File: src/rtl/mem_port_arbiter.sv
// Single-port memory arbiter between the IF and DM pipeline stages.
// DM has fixed priority; IF is forced in after STARVE_MAX consecutive DM wins.
module mem_port_arbiter #(
  parameter int unsigned ADDR_W     = 16,
  parameter int unsigned DATA_W     = 16,
  parameter int unsigned STARVE_MAX = 4,
  parameter int unsigned TIMEOUT    = 15
) (
  input  logic              clk,
  input  logic              reset,
  input  logic              if_req,
  input  logic [ADDR_W-1:0] if_addr,
  output logic              if_gnt,
  output logic              if_valid,
  output logic [DATA_W-1:0] if_rdata,
  output logic              if_stall,
  input  logic              dm_req,
  input  logic              dm_we,
  input  logic [ADDR_W-1:0] dm_addr,
  input  logic [DATA_W-1:0] dm_wdata,
  output logic              dm_gnt,
  output logic              dm_valid,
  output logic [DATA_W-1:0] dm_rdata,
  output logic              dm_stall,
  output logic              mem_en,
  output logic              mem_we,
  output logic [ADDR_W-1:0] mem_addr,
  output logic [DATA_W-1:0] mem_wdata,
  input  logic [DATA_W-1:0] mem_rdata,
  input  logic              mem_ready,
  output logic              err,
  output logic              if_err,
  output logic              dm_err
);

  localparam int unsigned SW = $clog2(STARVE_MAX + 1);
  localparam int unsigned TW = (TIMEOUT > 1) ? $clog2(TIMEOUT) : 1;
  localparam logic [SW-1:0] STARVE_TOP = SW'(STARVE_MAX);
  localparam logic [TW-1:0] TMO_LAST   = TW'(TIMEOUT - 1);

  typedef enum logic [1:0] {IDLE, BUSY_IF, BUSY_DM} state_t;

  state_t            state_q, state_d;
  logic [SW-1:0]     starve_q, starve_d;
  logic [TW-1:0]     tmo_q, tmo_d;
  logic              if_gnt_d, dm_gnt_d, if_valid_d, dm_valid_d;
  logic              err_d, if_err_d, dm_err_d;
  logic              mem_en_d, mem_we_d;
  logic [ADDR_W-1:0] mem_addr_d;
  logic [DATA_W-1:0] mem_wdata_d, if_rdata_d, dm_rdata_d;

  assign if_stall = if_req & ~if_valid;
  assign dm_stall = dm_req & ~dm_valid;

  always_comb begin
    state_d     = state_q;
    starve_d    = starve_q;
    tmo_d       = tmo_q;
    if_gnt_d    = 1'b0;
    dm_gnt_d    = 1'b0;
    if_valid_d  = 1'b0;
    dm_valid_d  = 1'b0;
    err_d       = 1'b0;
    if_err_d    = 1'b0;
    dm_err_d    = 1'b0;
    mem_en_d    = mem_en;
    mem_we_d    = mem_we;
    mem_addr_d  = mem_addr;
    mem_wdata_d = mem_wdata;
    if_rdata_d  = if_rdata;
    dm_rdata_d  = dm_rdata;
    unique case (state_q)
      IDLE: begin
        // A DM win can only happen below STARVE_TOP, so the increment never overflows.
        if (dm_req && (!if_req || starve_q < STARVE_TOP)) begin
          state_d     = BUSY_DM;
          mem_en_d    = 1'b1;
          mem_we_d    = dm_we;
          mem_addr_d  = dm_addr;
          mem_wdata_d = dm_wdata;
          dm_gnt_d    = 1'b1;
          tmo_d       = '0;
          if (if_req) starve_d = starve_q + SW'(1);
        end else if (if_req) begin
          state_d    = BUSY_IF;
          mem_en_d   = 1'b1;
          mem_we_d   = 1'b0;
          mem_addr_d = if_addr;
          if_gnt_d   = 1'b1;
          tmo_d      = '0;
          starve_d   = '0;
        end
      end
      BUSY_IF, BUSY_DM: begin
        if (mem_ready) begin
          state_d  = IDLE;
          mem_en_d = 1'b0;
          mem_we_d = 1'b0;
          if (state_q == BUSY_IF) begin
            if_valid_d = 1'b1;
            if_rdata_d = mem_rdata;
          end else begin
            dm_valid_d = 1'b1;
            if (!mem_we) dm_rdata_d = mem_rdata;
          end
        end else if (tmo_q == TMO_LAST) begin
          state_d  = IDLE;
          mem_en_d = 1'b0;
          mem_we_d = 1'b0;
          err_d    = 1'b1;
          if_err_d = (state_q == BUSY_IF);
          dm_err_d = (state_q == BUSY_DM);
        end else begin
          tmo_d = tmo_q + TW'(1);
        end
      end
      default: state_d = IDLE;
    endcase
  end

  always_ff @(posedge clk or negedge reset) begin
    if (!reset) begin
      state_q   <= IDLE;
      starve_q  <= '0;
      tmo_q     <= '0;
      if_gnt    <= 1'b0;
      dm_gnt    <= 1'b0;
      if_valid  <= 1'b0;
      dm_valid  <= 1'b0;
      err       <= 1'b0;
      if_err    <= 1'b0;
      dm_err    <= 1'b0;
      mem_en    <= 1'b0;
      mem_we    <= 1'b0;
      mem_addr  <= '0;
      mem_wdata <= '0;
      if_rdata  <= '0;
      dm_rdata  <= '0;
    end else begin
      state_q   <= state_d;
      starve_q  <= starve_d;
      tmo_q     <= tmo_d;
      if_gnt    <= if_gnt_d;
      dm_gnt    <= dm_gnt_d;
      if_valid  <= if_valid_d;
      dm_valid  <= dm_valid_d;
      err       <= err_d;
      if_err    <= if_err_d;
      dm_err    <= dm_err_d;
      mem_en    <= mem_en_d;
      mem_we    <= mem_we_d;
      mem_addr  <= mem_addr_d;
      mem_wdata <= mem_wdata_d;
      if_rdata  <= if_rdata_d;
      dm_rdata  <= dm_rdata_d;
    end
  end

endmodule

File: config.mk
export PLATFORM = asap7
export DESIGN_NAME = mem_port_arbiter
export DESIGN_NICKNAME = d
export VERILOG_FILES = /design/src/rtl/mem_port_arbiter.sv
export SDC_FILE = /design/constraint.sdc
export NUM_CORES = 1
export LEC_CHECK = 0
export BUFFER_PORTS_ARGS = -buffer_cell BUFx4_ASAP7_75t_R
export CORE_MARGIN = 3
export CORE_UTILIZATION = 30
export CORNER = WC
export CTS_CLUSTER_DIAMETER = 20
export CTS_CLUSTER_SIZE = 25
export DETAILED_ROUTE_END_ITERATION = 16
export GPL_TIMING_DRIVEN = 1
export MAX_ROUTING_LAYER = M5
export SYNTH_ARGS = -nofsm -noshare
export SYNTH_HDL_FRONTEND = slang
export SYNTH_SLANG_ARGS = --single-unit
File: constraint.sdc
# times in ps, capacitances in fF
create_clock -name clk -period 370 [get_ports clk]
set_input_delay 74 -clock clk [delete_from_list [all_inputs] [get_ports clk]]
set_output_delay 74 -clock clk [all_outputs]
set_load 2 [all_outputs]
==> summary.txt, run 1 <==
Status: finished clean
Routed M3 length: 785 µm
Xor/xnor share of the synthesized area: 0.5477%
Final ANT Viol Nets: 0
Layout area overhead: 37.79%
Clock slew at reported path FFs: 40 ps
Crit path max fanout: 33
IR drop worst, VDD: 2.811 mV
GRT Total Usage: 6.318%
Final Slew Violations: 0
FFs w/ async S/R, synth: 100.0%
Die width: 19.97 µm
Vias in the first global route: 4200
Wire per inst: 2.170 µm
Power per cell area: 13600 nW/µm²
Kind of end point of the critical path: flop
Routed wl M4: 117 µm
Setup ws final: 11.58 ps
CP required: 460 ps
HP Class: primary input to asynchronous set/reset pin
Via count: 4389
Post-synthesis simple-gate area fraction: 14.66%
RD Place Congestion: 0.5585
Tcrit/Tclk final: 96.87%
Static leakage: 0.8056 µW
First-pass GRT wire length: 2.427 mm
Area contributors post-synth: DFFASRHQNx1 (53%), AO21x1 (10%), INVx1 (6.0%)
Sequential fraction of the synthesis area: 53.07%
Setup TNS: 0 ps
CTS buffer count: 9
Startpoint types: flop
GR Overflow Total: 0
Site row count: 50
Worst setup path class: flop to flop
Synthesized instance count: 411
Share of cells above drive strength 1: 39.75%
Hpwl dp: 1.331 mm
Routed length on M2: 554 µm
Post-synthesis compound-gate area fraction: 20.16%
Fin util: 42.91%
Worst-Skew Late Latency: 94 ps
Area leader, netlist: DFFASRHQNx1
CTS tree: built
Synth Cell Area: 58.57 µm²
CP Data Arrival Time: 448 ps
Ant. Diodes: 0
Drt pass-1 iters: 4
Period minus WS final: 358.4 ps
Die ar.: 398.9 µm²
Place WS: 10.18 ps
Residual DRC count: 0
Slew @ Worst Pin: 143.7 ps
Nets: 714
Total Wirelength: 1.625 mm
Vias per inst: 5.860
Final Setup Violations: 0
Starting DRT DRC Count: 156
Unrepaired setup endpoints after global routing: false
Largest family of logic cells by synthesized area: compound AO/OA/AOI/OAI gates
Initial core utilization: 31.14%
Maximum clock frequency: 2.790 GHz
Max cap viols: 0
Final Hold Fails: 0
CTS H-tree depth: 3
Die H: 19.97 µm
Dominant synthesized flop cell: DFFASRHQNx1
IO buf count: 144
Synth warn: 1
Max_slew headroom: 55.10%
Cell variety after synth: 34
Core Area: 188.1 µm²
Clock Path Buffers: 2
Root buf cell: BUFx4
Largest net degree at the start of global routing: 36
Clock skew: 5.826 ps
Synthesized area per cell: 0.1425 µm²
Highest metal used: M5
Post-synthesis adder-cell area fraction: 0%
Total clock sinks: 82
Share of the synthesized area in the top cell type: 53.07%
Io pins: 145
Post-synthesis sequential element count: 82
-- logic make-up after synthesis --
kind of cell	Yosys count
compound gates	119
buf+inv	112
simple gates	95
flops	82
xor+xnor	2
other cells	1
-- worst max-delay path: stages, from the launching register on --
cell and delay, ps:
DFFASRHQNx1 108, BUFx2 55, INVx3 21, AND3x1 41, BUFx6f 51, NOR2x1 30, AO21x1 36
-- sequential cells by signal, indices dropped and copies added (netlist names) --
name       count
dm_rdata      16
if_rdata      16
mem_addr      16
mem_wdata     16
tmo_q          4
starve_q       3
state_q        2
dm_err         1
dm_gnt         1
dm_valid       1
err            1
if_err         1
if_gnt         1
if_valid       1
mem_en         1
mem_we         1
-- synthesized netlist by cell type (3+ instances only) --
cell,n
INVx2,3
BUFx6f,5
OR3x1,7
AND3x1,19
OR2x2,17
BUFx2,10
NOR2x1,37
AND2x2,3
DFFASRHQNx1,82
INVx1,80
OAI21x1,5
INVx3,3
AO21x1,68
OA211x2,19
NAND2x1,5
BUFx3,7
OA21x2,21
-- layout by cell type (no fill, tap or decap), types with 2 or more instances in the layout --
master | synthesis | routed
BUFx4 | 0 | 152
DFFASRHQNx1 | 82 | 82
TIEHIx1 | 1 | 82
INVx1 | 80 | 80
AO21x1 | 68 | 68
NOR2x1 | 37 | 37
OA21x2 | 21 | 21
AND3x1 | 19 | 19
OA211x2 | 19 | 19
OR2x2 | 17 | 17
BUFx2 | 10 | 13
OR3x1 | 7 | 7
BUFx3 | 7 | 6
INVx3 | 3 | 5
NAND2x1 | 5 | 5
OAI21x1 | 5 | 5
BUFx6f | 5 | 4
INVx2 | 3 | 3
AND2x2 | 3 | 3
AO21x2 | 2 | 2
INVx5 | 0 | 2
-- stage by stage --
stage | power, µW | hold WS (ps) | instance area [µm²] | cells
finish | 1097 | 11.22 | 80.70 | 749
global route | 1147 | 5.222 | 80.70 | 749
CTS | 1111 | 11.13 | 80.51 | 747
detailed placement | 981.2 | 98.68 | 78.70 | 730
global placement | 975.6 | 98.97 | 78.70 | 730
floorplan | 769.6 | 45.75 | 62.11 | 492
-- where the power goes --
part           switching [µW]  total, µW  internal (µW)
clock network            74.0        130           55.9
logic                     266        582            315
registers                49.6        386            336
-- layer usage --
metal / global-route usage, % / up-vias
M7: - / -
M6: - / 0
M5: 3.368 / 0
M4: 1.771 / 117
M3: 9.902 / 243
M2: 8.748 / 2342
M1: - / 1687
-- layout make-up --
class | instances | area [µm²]
clock buffer | 11 | 1.298
clock inverter | 5 | 0.4374
fill | 1002 | 107.4
inverter | 86 | 3.893
multi-input combinational | 216 | 20.72
sequential | 82 | 31.08
tap | 100 | 2.916
tie | 82 | 3.587
timing repair buffer | 167 | 16.77
-- what timing repair did --
item                                    CTS  global route
hold endpoints to repair                 22             0
setup buffers                             0             2
endpoints found under the setup margin    0            10
hold buffers                              1             0
gates resized for setup                   0             2
-- final timing paths --
kind / depth (start not counted) / endpoint / slack (ps) / start
worst max-delay path: 6 / if_rdata[13] / 12 / state_q[0]
worst max register to register: 6 / if_rdata[13] / 12 / state_q[0]
max in group asynchronous: 3 / mem_wdata[8] / 227 / reset
worst min register to register: 1 / tmo_q[0] / 98 / tmo_q[0]
min in group clk: 2 / if_rdata[1] / 16 / mem_rdata[1]
worst min-delay path: 2 / dm_rdata[7] / 11 / reset
Power figures use the tool's default switching activity.
==> run 2: changes to the inputs <==
ABC_AREA = 1   (was not set)
CORE_UTILIZATION = 47   (was 30)
PLACE_DENSITY = 0.78   (was not set)
==> run 2 against run 1 <==
Maximum frequency is 0.60% lower. Critical path depth is 2 lower. Cell area rose by 1.9%. Final cell count rose by 1.7%. Synthesized area down 0.60%. Count of clock-buffer cells in the layout fell by 2. Sequential share of layout area down 0.72 points. Clock skew increased by 0.53 ps. Critical path type unchanged. Largest cell class unchanged.
==> summary.txt, run 2 <==
HP Class: primary input to flop
Post-synthesis adder-cell area fraction: 0%
Internal power: 664.2 µW
Vias per inst: 5.756
Cell variety after synth: 23
Final ANT Viol Nets: 0
Final Hold Fails: 0
Io pins: 145
Kind of end point of the critical path: flop
Power per cell area: 13050 nW/µm²
Nets: 747
Final Setup Violations: 0
Post-synthesis sequential element count: 82
GR Overflow Total: 0
Worst setup path class: flop to flop
Tcrit/Tclk final: 97.45%
Core Area: 119.6 µm²
IO buf count: 144
Synth warn: 1
Xor/xnor share of the synthesized area: 0.2755%
Drt pass-1 iters: 4
CP required: 438 ps
GRT Total Usage: 8.175%
RD Place Congestion: 0.5616
CTS buffer count: 9
Area leader, netlist: DFFASRHQNx1
Total clock sinks: 82
Synth cell count leaders: INVx1 (102), DFFASRHQNx1 (82), AO21x1 (67), NOR2x1 (42), AND3x1 (37)
Clock skew: 6.356 ps
First-pass GRT wire length: 2.376 mm
Post-synthesis compound-gate area fraction: 16.85%
Unrepaired setup endpoints after global routing: true
Share of the synthesized area in the top cell type: 53.39%
Fin cells: 762
Ant. Diodes: 0
Maximum clock frequency: 2.773 GHz
Initial core utilization: 48.70%
Synthesized instance count: 429
CTS tree: built
Area contributors post-synth: DFFASRHQNx1 (53%), AO21x1 (10%), INVx1 (7.7%)
Combinational Power Share: 53.3%
Dominant synthesized flop cell: DFFASRHQNx1
Die ar.: 293.4 µm²
Clock Path Buffers: 2
FFs w/ async S/R, synth: 100.0%
Final Cell Area: 82.23 µm²
Hpwl dp: 1.282 mm
Largest net degree at the start of global routing: 39
Slew @ Worst Pin: 143.4 ps
Clock slew at reported path FFs: 45 ps
Commonest non-fill, non-tap cells in the layout: BUFx4 (152), INVx1 (100), DFFASRHQNx1 (82), TIEHIx1 (82), AO21x1 (67)
Final Slew Violations: 0
Setup ws final: 9.434 ps
Synthesized area per cell: 0.1357 µm²
Sequential fraction of the synthesis area: 53.39%
Placed cell count: 738
Crit path max fanout: 16
Layout area overhead: 41.25%
Sequential Power Share: 34.9%
Period minus WS final: 360.6 ps
Vias in the first global route: 4293
Root buf cell: BUFx4
Startpoint types: flop
Starting DRT DRC Count: 97
Wire per inst: 2.020 µm
Place WS: -0.05773 ps
CP Data Arrival Time: 428 ps
Residual DRC count: 0
Switching power: 408.0 µW
Via count: 4386
Status: finished clean
Leading cell type in the layout, fill and taps excluded: BUFx4
Top-count cell post-synth: INVx1
Post-DP Area: 79.43 µm²
Synth Cell Area: 58.22 µm²
Share of cells above drive strength 1: 32.26%
Post-synthesis simple-gate area fraction: 18.86%
Worst-Skew Late Latency: 94 ps
Clock power frac: 11.7%
CTS H-tree depth: 3
Setup TNS: 0 ps
Max_slew headroom: 55.18%
Static leakage: 0.8306 µW
Site row count: 40
IR drop worst, VDD: 8.534 mV
Die H: 17.13 µm
Sw frac: 38.03%
Die width: 17.13 µm
Total Wirelength: 1.539 mm
Largest family of logic cells by synthesized area: simple AND/OR/NAND/NOR gates
Max cap viols: 0
run 2: critical path, cell delays in order, from the launching register on:
cell and delay, ps:
DFFASRHQNx1 121, NAND2x1 59, NOR2x2 46, NAND2x2 61, AO21x1 45
run 2: final timing paths:
check,to,slack [ps],from,cells past startpoint
max,dm_rdata[9],9,state_q[0],4
min,if_rdata[3],14,mem_rdata[3],2
max reg2reg,dm_rdata[9],9,state_q[0],4
min reg2reg,mem_en,82,mem_en,1
max in group asynchronous,if_rdata[6],225,reset,3
min in group asynchronous,dm_rdata[6],19,reset,2
run 2: timing repair:
item / 4_1_cts / 5_1_grt
pin swaps: 0 / 1
setup buffers: 2 / 5
hold buffers: 1 / 0
hold endpoints to repair: 5 / 0
endpoints found under the setup margin: 15 / 38
gates resized for setup: 6 / 2
run 2: cells by family after synthesis:
| family | Yosys count |
|---|---|
| buffers and inverters | 123 |
| AND/OR/NAND/NOR | 121 |
| AO/OA/AOI/OAI | 101 |
| flip-flops | 82 |
| XOR/XNOR | 1 |
| other | 1 |
run 2: through the flow:
| step | total power [µW] | hold WS [ps] | util (%) |
|---|---|---|---|
| 3_5_place_dp | 951.1 | 84.23 | 66.44 |
| 4_1_cts | 1079 | 12.95 | 68.45 |
| 6_report | 1073 | 14.24 | 68.78 |
| 3_3_place_gp | 942.7 | 84.18 | 66.44 |
| 5_1_grt | 1122 | 8.347 | 68.78 |
| 2_1_floorplan | 723.2 | 45.75 | - |
run 2: area by class of cell:
class	count	area, µm²
Fill cell	634	37.32
Sequential cell	82	31.08
Multi-Input combinational cell	223	20.95
Timing Repair Buffer	174	17.50
Inverter	105	4.695
Tie cell	82	3.587
Tap cell	80	2.333
Clock inverter	7	1.166
Clock buffer	9	0.9185
run 2: power by group through the flow:
stage	clock network (µW)	logic [µW]	registers (µW)
after CTS	127	576	376
after floorplan	0	349	374
after global placement	0	561	381
after global routing	134	607	381
after detailed placement	0	569	383
final	126	572	375
run 2: per-layer routing:
metal / GRT usage [%] / vias to the layer above / part of all wire (%) / wire (µm)
M6: - / 0 / 0 / 0
M1: - / 1723 / - / -
M7: - / - / 0 / 0
M2: 12.76 / 2275 / 35 / 539
M3: 11.31 / 310 / 43 / 666
M4: 4.154 / 78 / 15 / 233
M5: 2.868 / 0 / 6.4 / 99
==> run 3: changes to the inputs <==
CORE_UTILIZATION = 55   (was 47)
PLACE_DENSITY = 0.85   (was 0.78)
clock period = 465 ps   (was 370 ps; I/O delays follow)
==> run 3 against run 2 <==
Critical path depth shrank 2. Clock power shrank 19%. Sequential share of layout area grew 1.2 points. Register-to-register slack gained 44 ps. Cell area shrank 3.1%. Setup slack gained 41 ps. Core utilization grew 9.0 points. Hold slack gained 2.5 ps. Routed wire length shrank 3.1%. Combinational power shrank 25%. Sequential power shrank 19%.
==> summary.txt, run 3 (synthesized netlist as in run 2, its figures left out) <==
Wire per inst: 2.029 µm
Final ANT Viol Nets: 0
Static leakage: 0.7877 µW
Maximum clock frequency: 2.414 GHz
Max_slew headroom: 39.76%
Crit-path cells: INVx1 > BUFx4
RD Place Congestion: 0.5892
GRT Total Usage: 8.882%
Commonest non-fill, non-tap cells in the layout: BUFx4 (144), INVx1 (102), DFFASRHQNx1 (82), TIEHIx1 (82), AO21x1 (67)
Share of cells above drive strength 1: 29.80%
Multi-input logic area: 20.95 µm²
Core Area: 102.5 µm²
GR Overflow Total: 0
Nets: 726
Leading cell type in the layout, fill and taps excluded: BUFx4
WP buf/inv: 2
Largest net degree at the start of global routing: 54
Die H: 16.29 µm
Power per cell area: 10450 nW/µm²
Site row count: 37
IR drop worst, VDD: 5.627 mV
CP required: 372 ps
CP max stage delay: 147 ps
Worst-Skew Late Latency: 99 ps
Startpoint types: flop
Period minus WS final: 414.3 ps
Unrepaired setup endpoints after global routing: false
Drt pass-1 iters: 2
Worst setup path class: flop to output pin
Clock skew: 9.018 ps
Setup ws final: 50.68 ps
Slowest cell on crit path: DFFASRHQNx1
Via count: 4330
Slew @ Worst Pin: 192.8 ps
Tcrit/Tclk final: 89.10%
Vias per inst: 5.891
CTS resizes: 0
Io pins: 145
CTS tree: built
Hpwl dp: 1.230 mm
Clock slew at reported path FFs: 59 ps
Final Setup Violations: 0
Status: finished clean
CTS H-tree depth: 3
Final Hold Fails: 0
HP Class: primary input to asynchronous set/reset pin
Starting DRT DRC Count: 81
Setup TNS: 0 ps
Storage cell area: 31.08 µm²
Total Wirelength: 1.491 mm
Ant. Diodes: 0
Crit path max fanout: 8
CTS buffer count: 9
Placed cell count: 719
Clock Path Buffers: 2
Hold-fix buffers, CTS: 0
Postcts setup bufs: 0
First-pass GRT wire length: 2.285 mm
Total clock sinks: 82
Initial core utilization: 56.80%
Fillers: 534
Place WS: 51.56 ps
Layout area overhead: 36.91%
Kind of end point of the critical path: output pin
Die width: 16.29 µm
Root buf cell: BUFx2
Fin util: 77.77%
CP Data Arrival Time: 321 ps
Max cap viols: 0
Vias in the first global route: 4101
Die ar.: 265.3 µm²
Top Family by Delay on Critical Path: flip-flops
IO buf count: 144
Final Slew Violations: 0
Residual DRC count: 0
Fin cells: 735
run 3: cell types whose count changed in the layout (fill, tap and decap cells not counted), sizes merged:
cell     delta
BUF        -16
CKINVDC     -2
INV         -3
run 3: final timing paths:
| path | cells after the start | startpoint | endpoint | slack, ps |
|---|---|---|---|---|
| setup / recovery | 2 | mem_we | mem_we | 51 |
| hold / removal | 1 | reset | if_rdata[7] | 17 |
| setup reg to reg | 6 | state_q[1] | dm_rdata[13] | 54 |
| hold reg to reg | 1 | mem_en | mem_en | 82 |
| max in group asynchronous | 2 | reset | dm_rdata[3] | 299 |
| min in group clk | 2 | mem_rdata[2] | if_rdata[2] | 21 |
run 3: layer usage:
metal | wire (µm) | track usage [%]
M7 | 0 | -
M6 | 0 | -
M5 | 85 | 2.430
M4 | 263 | 5.257
M3 | 657 | 12.53
M2 | 484 | 13.49
run 3: layout make-up:
cell class                      count  area share, %
Clock buffer                       14          1.994
Inverter                          105          5.835
Sequential cell                    82          39.00
Multi-Input combinational cell    223          26.29
Tie cell                           82          4.500
Timing Repair Buffer              153          19.46
Clock inverter                      2         0.2195
Tap cell                           74          2.707
run 3: power by group:
group	switching, µW	internal [µW]	leakage, µW
Sequential	41.9	261	0.191
Clock	54.0	48.2	0.0297
Combinational	213	214	0.567
run 3: through the flow:
step | power [µW] | instance area (µm²) | hold slack (ps)
floorplan | 575.5 | 61.76 | 64.75
global placement | 735.0 | 77.94 | 82.73
detailed placement | 741.9 | 77.94 | 84.35
CTS | 842.0 | 79.71 | 18.76
global route | 870.6 | 79.71 | 9.591
finish | 832.8 | 79.71 | 16.70
